===== src/rtl/event_scaler.sv =====
// Windowed per-channel event counter: each period tick snapshots all counts and streams them out.
// First beat one cycle after the tick; valid/ready readout, a tick that lands mid-readout is dropped and flagged.
module event_scaler #(
    parameter  int NCHAN  = 4,
    parameter  int WIDTH  = 24,
    localparam int CHAN_W = (NCHAN > 1) ? $clog2(NCHAN) : 1
) (
    input  logic              clk_i,
    input  logic              rst_ni,
    input  logic              ce_i,
    input  logic [NCHAN-1:0]  event_i,
    input  logic              period_tick_i,
    input  logic              clear_i,
    output logic [WIDTH-1:0]  scaler_dat_o,
    output logic [CHAN_W-1:0] scaler_chan_o,
    output logic              scaler_last_o,
    output logic              scaler_valid_o,
    input  logic              scaler_ready_i,
    output logic              overrun_o
);

    typedef enum logic {
        S_IDLE = 1'b0,
        S_SEND = 1'b1
    } state_t;

    state_t              r_state;
    logic [CHAN_W-1:0]   r_chan;
    logic                r_overrun;
    logic [WIDTH-1:0]    r_acc  [NCHAN];
    logic [WIDTH-1:0]    r_hold [NCHAN];

    logic [WIDTH-1:0]    w_acc_sat [NCHAN];
    logic                w_accept;
    logic                w_last;
    logic                w_load;

    // Count including this cycle's event, stuck at all-ones once full.
    always_comb begin
        for (int n = 0; n < NCHAN; n++) begin
            w_acc_sat[n] = r_acc[n];
            if (ce_i && event_i[n] && !(&r_acc[n]))
                w_acc_sat[n] = r_acc[n] + WIDTH'(1);
        end
    end

    assign w_accept = (r_state == S_SEND) && scaler_ready_i;
    assign w_last   = (r_chan == CHAN_W'(NCHAN - 1));
    // A tick on the final accepted beat counts as a tick in idle.
    assign w_load   = period_tick_i && ((r_state == S_IDLE) || (w_accept && w_last));

    always_ff @(posedge clk_i or negedge rst_ni) begin
        if (!rst_ni) begin
            r_state   <= S_IDLE;
            r_chan    <= '0;
            r_overrun <= 1'b0;
            for (int n = 0; n < NCHAN; n++) begin
                r_acc[n]  <= '0;
                r_hold[n] <= '0;
            end
        end else if (clear_i) begin
            r_state   <= S_IDLE;
            r_chan    <= '0;
            r_overrun <= 1'b0;
            for (int n = 0; n < NCHAN; n++) begin
                r_acc[n]  <= '0;
                r_hold[n] <= '0;
            end
        end else begin
            r_overrun <= period_tick_i && !w_load;
            for (int n = 0; n < NCHAN; n++)
                r_acc[n] <= period_tick_i ? '0 : w_acc_sat[n];
            if (w_load) begin
                for (int n = 0; n < NCHAN; n++)
                    r_hold[n] <= w_acc_sat[n];
                r_chan  <= '0;
                r_state <= S_SEND;
            end else if (w_accept) begin
                if (w_last)
                    r_state <= S_IDLE;
                else
                    r_chan <= r_chan + CHAN_W'(1);
            end
        end
    end

    assign scaler_valid_o = (r_state == S_SEND);
    assign scaler_dat_o   = r_hold[r_chan];
    assign scaler_chan_o  = r_chan;
    assign scaler_last_o  = w_last;
    assign overrun_o      = r_overrun;

endmodule


===== config.mk =====
export PLATFORM = asap7
export DESIGN_NAME = event_scaler
export DESIGN_NICKNAME = d
export VERILOG_FILES = /design/src/rtl/event_scaler.sv
export SDC_FILE = /design/constraint.sdc
export NUM_CORES = 1
export LEC_CHECK = 0
export ABC_AREA = 1
export ABC_CLOCK_PERIOD_IN_PS = 550
export BUFFER_PORTS_ARGS = -buffer_cell BUFx2_ASAP7_75t_R
export CAP_MARGIN = 25
export CORE_MARGIN = 3
export CORE_UTILIZATION = 60
export CORNER = BC
export DETAILED_ROUTE_END_ITERATION = 8
export PLACE_DENSITY = 0.89
export SYNTH_ARGS = -nofsm -noshare
export SYNTH_HDL_FRONTEND = slang
export SYNTH_SLANG_ARGS = --single-unit

===== constraint.sdc =====
# times in ps, capacitances in fF
create_clock -name clk_i -period 550 [get_ports clk_i]
set_clock_uncertainty 20 [all_clocks]
set_input_delay 27.5 -clock clk_i [delete_from_list [all_inputs] [get_ports clk_i]]
set_output_delay 27.5 -clock clk_i [all_outputs]
set_load 2 [all_outputs]

==> run metrics, run 1 <==
main flop type after synthesis=DFFASRHQNx1; CP Buf/Inv Count=2; critical path's slowest cell=DFFASRHQNx1; WL per Instance=2.15 um; Mapped Avg Cell Area=0.134 um2; GRT Overall Usage=7.90%; biggest area consumer among synthesized cells=DFFASRHQNx1; RSZ-0062 raised after global routing=no; fin crit share=65.1%; Layout Nets=1,590; Sink Count=196; cells after synthesis=1,369; critical-path maximum fanout=118; final non-filler cell total=1,719; fillcell total=1,436; setup tns final=0 ps; final slew viol count=0; Pre-antenna DRT Iters=4; cts bufs inserted=17; most common cell in the netlist=NOR2x1; mapped cell area=184 um2; Yosys cell types=34; first-pass GRT wire length=5770 um; clk slew on worst S/H paths=14 ps; DRC violations left=0; critical path launch point type=flip-flop; Max Cap Viol=0; GP Congestion=0.558; port bufs=38; critical path class=reg2reg; Post-CTS Setup Inserts=0; DR iter-0 viols=275; CORE AREA=297 um2; status=finished with violations; Worst Tran Pin Value=208 ps; slew margin rel.=35.1%; failing checks=negative hold slack; area of the multi-input gates=97.3 um2; Final Hold Violating Endpoints=6; antenna-violating nets left=0; vias in the first global route=11,000; Post-synth top cells=NOR2x1 (243), DFFASRHQNx1 (196), NAND2x1 (171), AOI21x1 (144), INVx1 (138); pwr dens=4810 nW/um2; Reg2Reg Depth=8; Die H=23.5 um; r2r endpoint=r_hold[60]; P&R area growth vs syn=9.60%; Antenna Cells=0; area of the die=552 um2; final WL=3700 um; register area share after synthesis=40.4%; Longest Clk Path Bufs=2; DP HPWL=2720 um; Skew-Pair Late Insertion Delay=66 ps; drt via density=7.22; Max Clk Rate=2790 MHz; Crit path max-delay family=flip-flops; std cell rows=63; data arrival time of the critical path=386 ps; maximum vdd drop=2.56 mV; worst r2r src=scaler_chan_o[0]; Via Count=12,400; share of cells above drive strength 1=17.3%; GRT overflow=0; placed cells=1,675; post_cts resized=0; TritonCTS clock tree=done; max incr delay on CP=93 ps; Initial Util=61.9%; final setup vio count=0; I/O pin count=39; FFs w/ async S/R, synth=100%; Reg area=74.3 um2; leakage dissipation=88.7 nW; Req. time, crit path=579 ps; crit end category=flip-flop; synth top area cells=DFFASRHQNx1 (40%), NOR2x1 (12%), AOI21x1 (9.1%); crit path cell chain=NOR2x1 -> BUFx3 -> AO21x1 -> AND2x2 -> NOR2x2 -> BUFx6f -> AND2x2 -> AOI21x1; worst reg2reg setup slack=192 ps; CTS Hold Bufs=12; Min-Delay Path Class=in2async; Yosys reg bits=196; synth warn=1; largest net degree at the start of global routing=119; Die X=23.5 um; most frequent CP cell=AND2x2; hold_ws=-2.61 ps; CTS H-tree lvls=4; post-layout minimum cycle time=358 ps; post-synth top area share=40.4%; clock root buffer=BUFx4
[layer usage]
| metal | GRT usage [%] | vias to the layer above | wire length, um |
|---|---|---|---|
| M3 | 16.6 | 834 | 1920 |
| M6 | 0 | 0 | 1 |
| M2 | 18.7 | 6915 | 1260 |
| M1 | - | 4592 | - |
| M7 | 0 | - | 0 |
| M5 | 1.37 | 2 | 66 |
| M4 | 1.53 | 73 | 456 |
[flip-flops by register name (all words and copies together) (netlist names)]
register	count
scaler_chan_o	2
scaler_valid_o	1
r_hold	96
overrun_o	1
r_acc	96
[worst reg2reg max path: cells and delay by family, from the launching register on]
family	cells	stage delay, ps
flip-flops	1	93
buffers and inverters	2	80
AO/OA/AOI/OAI	2	33
AND/OR/NAND/NOR	4	117
[placed cells by master (no fill, tap or decap), types with 6 or more instances in the layout]
master       netlist  final
NAND3x1           22     22
BUFx10             0     17
TIEHIx1            1    196
NAND2x1          171    171
NOR2x1           243    242
DFFASRHQNx1      196    196
AND2x2           120    120
BUFx3             16      8
BUFx2             39     49
XOR2x2             6      6
NAND2x2            8      8
AOI21x1          144    144
INVx5              1      8
AO21x1            52     52
OAI21x1          102    102
INVx1            138    136
AO221x1           24     24
AND3x1            18     18
NOR2x2             7      8
OR2x2              9      9
NOR3x1             6      6
OA21x2            19     19
[where the power goes]
group	total (W)	switching, W	internal (W)	leakage [nW]
logic	0.000170	0.000110	0.0000593	63.7
clock network	0.000435	0.000226	0.000210	4.65
registers	0.000364	0.0000153	0.000349	20.3
total	0.000969	0.000351	0.000618	88.7
[through the flow]
stage / hold WS (ps) / cell area (um2) / setup WS [ps] / util [%] / total power (W)
after floorplan: -9.40 / 192 / 296 / - / 0.000504
after global placement: 28.5 / 194 / 182 / 65.4 / 0.000535
after detailed placement: 28.7 / 194 / 202 / 65.5 / 0.000538
after CTS: 0.0865 / 201 / 200 / 67.9 / 0.000967
after global routing: 0.699 / 201 / 177 / 67.9 / 0.000992
final: -2.61 / 201 / 192 / 67.9 / 0.000969
[logic make-up (layout without fill, tap and decap cells)]
group	after synthesis	count (layout)	synth area share [%]
AND/OR/NAND/NOR	612	612	30.8
other	1	196	0.0238
XOR/XNOR	10	10	0.873
buffers and inverters	206	235	6.60
AO/OA/AOI/OAI	344	344	21.3
flip-flops	196	196	40.4
[how the worst max path moves through the flow]
stage / start / to / slack, ps / depth (start not counted)
finish: scaler_chan_o[0] / r_hold[60] / 192 / 8
floorplan: r_acc[0] / r_hold[19] / 296 / 9
global placement: scaler_chan_o[0] / r_hold[22] / 182 / 8
detailed placement: scaler_chan_o[0] / r_hold[2] / 202 / 9
CTS: scaler_chan_o[0] / r_hold[16] / 200 / 9
global route: scaler_chan_o[0] / r_hold[3] / 177 / 9
[layout make-up]
| cell class | instances | area share, % |
|---|---|---|
| Clock inverter | 12 | 1.09 |
| Clock buffer | 20 | 1.88 |
| Multi-Input combinational cell | 966 | 48.3 |
| Tie cell | 196 | 4.26 |
| Sequential cell | 196 | 36.9 |
| Timing Repair Buffer | 61 | 2.54 |
| Tap cell | 126 | 1.82 |
| Inverter | 142 | 3.17 |
(Power assumes the default switching activity.)
==> inputs of run 2 (changes only) <==
--- a/config.mk
+++ b/config.mk
@@ -6,11 +6,11 @@
 export NUM_CORES = 1
 export LEC_CHECK = 0
 export ABC_AREA = 1
-export ABC_CLOCK_PERIOD_IN_PS = 550
+export ABC_CLOCK_PERIOD_IN_PS = 300
 export BUFFER_PORTS_ARGS = -buffer_cell BUFx2_ASAP7_75t_R
 export CAP_MARGIN = 25
 export CORE_MARGIN = 3
-export CORE_UTILIZATION = 60
+export CORE_UTILIZATION = 57
 export CORNER = BC
 export DETAILED_ROUTE_END_ITERATION = 8
 export PLACE_DENSITY = 0.89
==> constraint.sdc (replaced) <==
# times in ps, capacitances in fF
create_clock -name clk_i -period 300 [get_ports clk_i]
set_clock_uncertainty 20 [all_clocks]
set_input_delay 15 -clock clk_i [delete_from_list [all_inputs] [get_ports clk_i]]
set_output_delay 15 -clock clk_i [all_outputs]
set_load 2 [all_outputs]
==> run 2 against run 1 <==
Effect of this change: design area rose by 1.5%; first-iteration DRC count increased by 44%; wire length grew 7.0%; non-clock buffer count up 31; the run ends with negative setup slack unresolved; utilization shrank 2.9 points; clock power up 97%; power is 91% higher.
==> run metrics, run 2 (same netlist as run 1, synthesis figures left out) <==
data arrival time of the critical path=384 ps (was 386 ps); drt via density=7.35 (was 7.22); status=finished with violations (unchanged); pwr dens=9070 nW/um2 (was 4810 nW/um2); leakage dissipation=92.0 nW (was 88.7 nW); GRT overflow=0 (unchanged); DRC violations left=0 (unchanged); std cell rows=65 (was 63); DR iter-0 viols=397 (was 275); Longest Clk Path Bufs=2 (unchanged); clock root buffer=BUFx4 (unchanged); Pre-antenna DRT Iters=6 (was 4); Final Hold Violating Endpoints=0 (was 6); I/O pin count=39 (unchanged); DR WL M3=2090 um (was 1920 um); Skew-Pair Late Insertion Delay=67 ps (was 66 ps); crit path cell chain=NOR2x1 -> AO21x1 -> AND2x2 -> NOR2x2 -> BUFx24 -> OA211x2 (was NOR2x1 -> BUFx3 -> AO21x1 -> AND2x2 -> NOR2x2 -> BUFx6f -> AND2x2 -> AOI21x1); GP Congestion=0.571 (was 0.558); Layout Nets=1,621 (was 1,590); TritonCTS clock tree=done (unchanged); antenna-violating nets left=0 (unchanged); Die H=24.0 um (was 23.5 um); critical path launch point type=flip-flop (unchanged); crit end category=flip-flop (unchanged); largest net degree at the start of global routing=119 (unchanged); vias in the first global route=11,300 (was 11,000); placed inst area=197 um2 (was 194 um2); final WL=3950 um (was 3700 um); Sink Count=196 (unchanged); final non-filler cell total=1,754 (was 1,719); most used cells in the layout excluding fill and tap cells=NOR2x1 (241), DFFASRHQNx1 (196), TIEHIx1 (196), NAND2x1 (171), AOI21x1 (144) (was NOR2x1 (242), DFFASRHQNx1 (196), TIEHIx1 (196), NAND2x1 (171), AOI21x1 (144)); RSZ-0062 raised after global routing=no (unchanged); M2 wire length=1300 um (was 1260 um); Min-Delay Path Class=in2reg (was in2async); Die X=24.0 um (was 23.5 um); cts bufs inserted=17 (unchanged); GRT Overall Usage=8.17% (was 7.90%); DP HPWL=2850 um (was 2720 um); share of cells above drive strength 1=19.0% (was 17.3%); Hold Crit Depth=6; post-layout minimum cycle time=345 ps (was 358 ps); setup tns final=-1383 ps (was 0 ps); final setup vio count=56 (was 0); slew margin rel.=8.03% (was 35.1%); maximum vdd drop=4.37 mV (was 2.56 mV); failing checks=negative setup slack (was negative hold slack); Design Area, Final=204 um2 (was 201 um2); critical-path maximum fanout=118 (unchanged); clk slew on worst S/H paths=17 ps (was 14 ps); Req. time, crit path=339 ps (was 579 ps); P&R area growth vs syn=11.3% (was 9.60%); WL per Instance=2.25 um (was 2.15 um); WL M4=474 um (was 456 um); fin crit share=115% (was 65.1%); Max Cap Viol=0 (unchanged); Post-CTS Setup Inserts=0 (unchanged); fillcell total=1,490 (was 1,436); Worst Tran Pin Value=294 ps (was 208 ps); CTS H-tree lvls=4 (unchanged); final slew viol count=0 (unchanged); critical path's slowest cell=OA211x2 (was DFFASRHQNx1); port bufs=38 (unchanged); Initial Util=58.4% (was 61.9%); area of the die=574 um2 (was 552 um2); critical path class=reg2reg (unchanged); setup slack after layout=-45.3 ps (was 192 ps); leading cell type in the layout, fill and taps excluded=NOR2x1 (unchanged); CORE AREA=315 um2 (was 297 um2); Antenna Cells=0 (unchanged); max incr delay on CP=81 ps (was 93 ps); hold_ws=5.91 ps (was -2.61 ps); first-pass GRT wire length=6140 um (was 5770 um); Max Clk Rate=2900 MHz (was 2790 MHz); Via Count=12,900 (was 12,400); placed cells=1,696 (was 1,675); Reg2Reg Depth=6 (was 8)
run 2: cell count changes in the layout (fill, tap and decap cells not counted), sizes merged:
cell     delta
BUF        +36
INV         -2
CKINVDC     -3
run 2: worst paths after layout:
kind	from	endpoint	slack, ps
min in group asynchronous	rst_ni	r_acc[75]	6
hold / removal	scaler_ready_i	scaler_chan_o[0]	6
max in group asynchronous	rst_ni	r_acc[31]	210
setup / recovery	scaler_chan_o[1]	scaler_chan_o[0]	-45
hold reg to reg	r_hold[89]	r_hold[89]	29
setup reg to reg	scaler_chan_o[1]	scaler_chan_o[0]	-45
run 2: layer usage:
| layer | part of all wire, % | track usage (%) |
|---|---|---|
| M7 | 0 | 0 |
| M6 | 0 | 0 |
| M5 | 2.4 | 1.78 |
| M4 | 12 | 1.39 |
| M3 | 53 | 17.3 |
| M2 | 33 | 18.8 |
run 2: critical path, delay by kind of cell, from the launching register on:
| family | cells | cell delay [ps] |
|---|---|---|
| buffers and inverters | 1 | 24 |
| flip-flops | 1 | 61 |
| AO/OA/AOI/OAI | 2 | 100 |
| AND/OR/NAND/NOR | 3 | 48 |
run 2: what timing repair did:
action                                  4_1_cts  5_1_grt
hold buffers                                 26        0
endpoints found under the hold margin       204        0
gates resized for setup                       2        1
endpoints found under the setup margin       24       22
pin swaps                                     0        0
run 2: layout make-up:
| type | count | area [um2] | share of cell area, % |
|---|---|---|---|
| Clock buffer | 25 | 4.96 | 2.43 |
| Multi-Input combinational cell | 966 | 97.4 | 47.6 |
| Tap cell | 130 | 3.79 | 1.85 |
| Timing Repair Buffer | 92 | 8.15 | 3.99 |
| Tie cell | 196 | 8.57 | 4.19 |
| Sequential cell | 196 | 74.3 | 36.4 |
| Clock inverter | 7 | 0.846 | 0.414 |
| Inverter | 142 | 6.42 | 3.14 |
run 2: stage by stage:
step                setup WS, ps  total power (W)  util [%]
floorplan                   45.7         0.000924         -
global placement            32.0         0.000992      62.5
detailed placement          21.3         0.000996      62.5
CTS                        0.617          0.00185      65.0
global route                5.45          0.00189      65.0
finish                     -45.3          0.00185      65.0
run 2: power by group:
group / total, W / leakage [nW] / switching, W / internal (W)
Sequential: 0.000667 / 20.3 / 0.0000268 / 0.000640
Clock: 0.000857 / 5.18 / 0.000382 / 0.000476
Combinational: 0.000330 / 66.5 / 0.000209 / 0.000121
==> inputs of run 3 (changes only) <==
--- a/config.mk
+++ b/config.mk
@@ -12,7 +12,9 @@
 export CORE_MARGIN = 3
 export CORE_UTILIZATION = 57
 export CORNER = BC
+export CTS_CLUSTER_SIZE = 40
 export DETAILED_ROUTE_END_ITERATION = 8
+export MAX_ROUTING_LAYER = M5
 export PLACE_DENSITY = 0.89
 export SYNTH_ARGS = -nofsm -noshare
 export SYNTH_HDL_FRONTEND = slang
==> run 3 against run 2 <==
Effect of this change: the run still ends with negative setup slack unresolved; worst hold slack worse by 5.3 ps; count of clock-buffer cells in the layout shrank 5; non-clock buffer count is 5 higher; combinational power is essentially flat; die area unchanged; sequential share of layout area is 0.25 points lower; via count down 2.2%; highest routed layer unchanged.
==> run metrics, run 3 (same netlist as run 1, synthesis figures left out) <==
Reg area=74.3 um2 (unchanged); slew margin rel.=18.4% (was 8.03%); most used cells in the layout excluding fill and tap cells=NOR2x1 (241), DFFASRHQNx1 (196), TIEHIx1 (196), NAND2x1 (171), AOI21x1 (144) (unchanged); GRT Overall Usage=10.5% (was 8.17%); Worst Tran Pin Value=261 ps (was 294 ps); failing checks=negative setup slack (unchanged); CORE AREA=315 um2 (unchanged); DR iter-0 viols=251 (was 397); final setup vio count=37 (was 56); fin crit share=109% (was 115%); setup tns final=-718 ps (was -1383 ps); P&R area growth vs syn=12.0% (was 11.3%); RSZ-0062 raised after global routing=no (unchanged); Sink Count=196 (unchanged); Via Count=12,600 (was 12,900); TritonCTS clock tree=done (unchanged); DRC violations left=0 (unchanged); Max Clk Rate=3050 MHz (was 2900 MHz); crit end category=flip-flop (unchanged); drt via density=7.17 (was 7.35); Die X=24.0 um (unchanged); final WL=3880 um (was 3950 um); port bufs=38 (unchanged); Min-Delay Path Class=in2async (was in2reg); Initial Util=58.4% (unchanged); Post-CTS Setup Inserts=0 (unchanged); GRT overflow=0 (unchanged); vias in the first global route=11,500 (was 11,300); Power Total=0.00184 W (was 0.00185 W); critical-path maximum fanout=118 (unchanged); area of the die=574 um2 (unchanged); Max Cap Viol=0 (unchanged); share of cells above drive strength 1=19.3% (was 19.0%); Layout Nets=1,626 (was 1,621); leakage dissipation=92.3 nW (was 92.0 nW); final slew viol count=0 (unchanged); area of the multi-input gates=97.4 um2 (unchanged); fin util=65.4% (was 65.0%); clk slew on worst S/H paths=18 ps (was 17 ps); DP HPWL=2840 um (was 2850 um); setup slack after layout=-27.5 ps (was -45.3 ps); Req. time, crit path=328 ps (was 339 ps); Die H=24.0 um (unchanged); fillcell total=1,439 (was 1,490); critical path launch point type=flip-flop (unchanged); Final Hold Violating Endpoints=0 (unchanged); post-layout minimum cycle time=328 ps (was 345 ps); antenna-violating nets left=0 (unchanged); placed cells=1,700 (was 1,696); maximum vdd drop=4.78 mV (was 4.37 mV); Pre-antenna DRT Iters=4 (was 6); largest net degree at the start of global routing=119 (unchanged); GP Congestion=0.641 (was 0.571); data arrival time of the critical path=356 ps (was 384 ps); std cell rows=65 (unchanged); first-pass GRT wire length=6140 um (about the same); pwr dens=8960 nW/um2 (was 9070 nW/um2); critical path class=reg2reg (unchanged); Skew-Pair Late Insertion Delay=67 ps (about the same); final non-filler cell total=1,759 (was 1,754); CTS H-tree lvls=4 (unchanged); Antenna Cells=0 (unchanged); I/O pin count=39 (unchanged); clock root buffer=BUFx4 (unchanged); status=finished with violations (unchanged); hold_ws=0.568 ps (was 5.91 ps); leading cell type in the layout, fill and taps excluded=NOR2x1 (unchanged); WL per Instance=2.20 um (was 2.25 um); cts bufs inserted=17 (unchanged); Longest Clk Path Bufs=2 (unchanged)
run 3: report_power, final:
| group | leakage (nW) | switching, W | internal [W] |
|---|---|---|---|
| sequential | 20.3 | 0.0000262 | 0.000639 |
| combinational | 66.9 | 0.000208 | 0.000120 |
| clock | 5.11 | 0.000428 | 0.000422 |
run 3: worst max-delay path: stages (launching register included):
cell and delay, ps:
DFFASRHQNx1 60, NOR2x1 17, AO21x1 19, AND2x2 20, NOR2x2 11, BUFx6f 25
AND2x2 52, AOI21x1 10
run 3: per-layer routing:
metal  vias to the layer above  routed length, um  track usage [%]
M1                        4664                  -                -
M2                        7002               1330             18.5
M3                         869               2050             17.6
M4                          69                410             1.21
M5                           0                 84             1.57
M6                           0                  0                -
M7                           -                  0                -
run 3: layout make-up:
class	count	area share (%)
Multi-Input combinational cell	966	47.3
Sequential cell	196	36.1
Tie cell	196	4.17
Timing Repair Buffer	97	4.07
Inverter	142	3.12
Clock buffer	20	1.98
Tap cell	130	1.84
Clock inverter	12	1.41
run 3: worst paths after layout:
path | start | endpoint | slack [ps] | depth (start not counted)
hold reg to reg | r_hold[31] | r_hold[31] | 29 | 2
setup reg to reg | scaler_chan_o[1] | r_hold[87] | -28 | 7
setup / recovery | scaler_chan_o[1] | r_hold[87] | -28 | 7
hold / removal | rst_ni | r_hold[72] | 0.6 | 5
max in group asynchronous | rst_ni | r_acc[57] | 165 | 6
min in group clk_i | event_i[0] | r_hold[94] | 3 | 8
run 3: stage by stage:
stage,worst slack (ps),instance area (um2)
final,-27.5,206
after global routing,4.13,206
after CTS,5.91,206
after detailed placement,25.7,197
after global placement,30.6,197
after floorplan,45.7,192
run 3: timing repair:
item                       in CTS  in global routing
pin swaps                       0                  0
hold endpoints to repair      299                  0
hold buffers                   27                  0
setup endpoints to repair      24                 11
gates resized for setup         5                  2
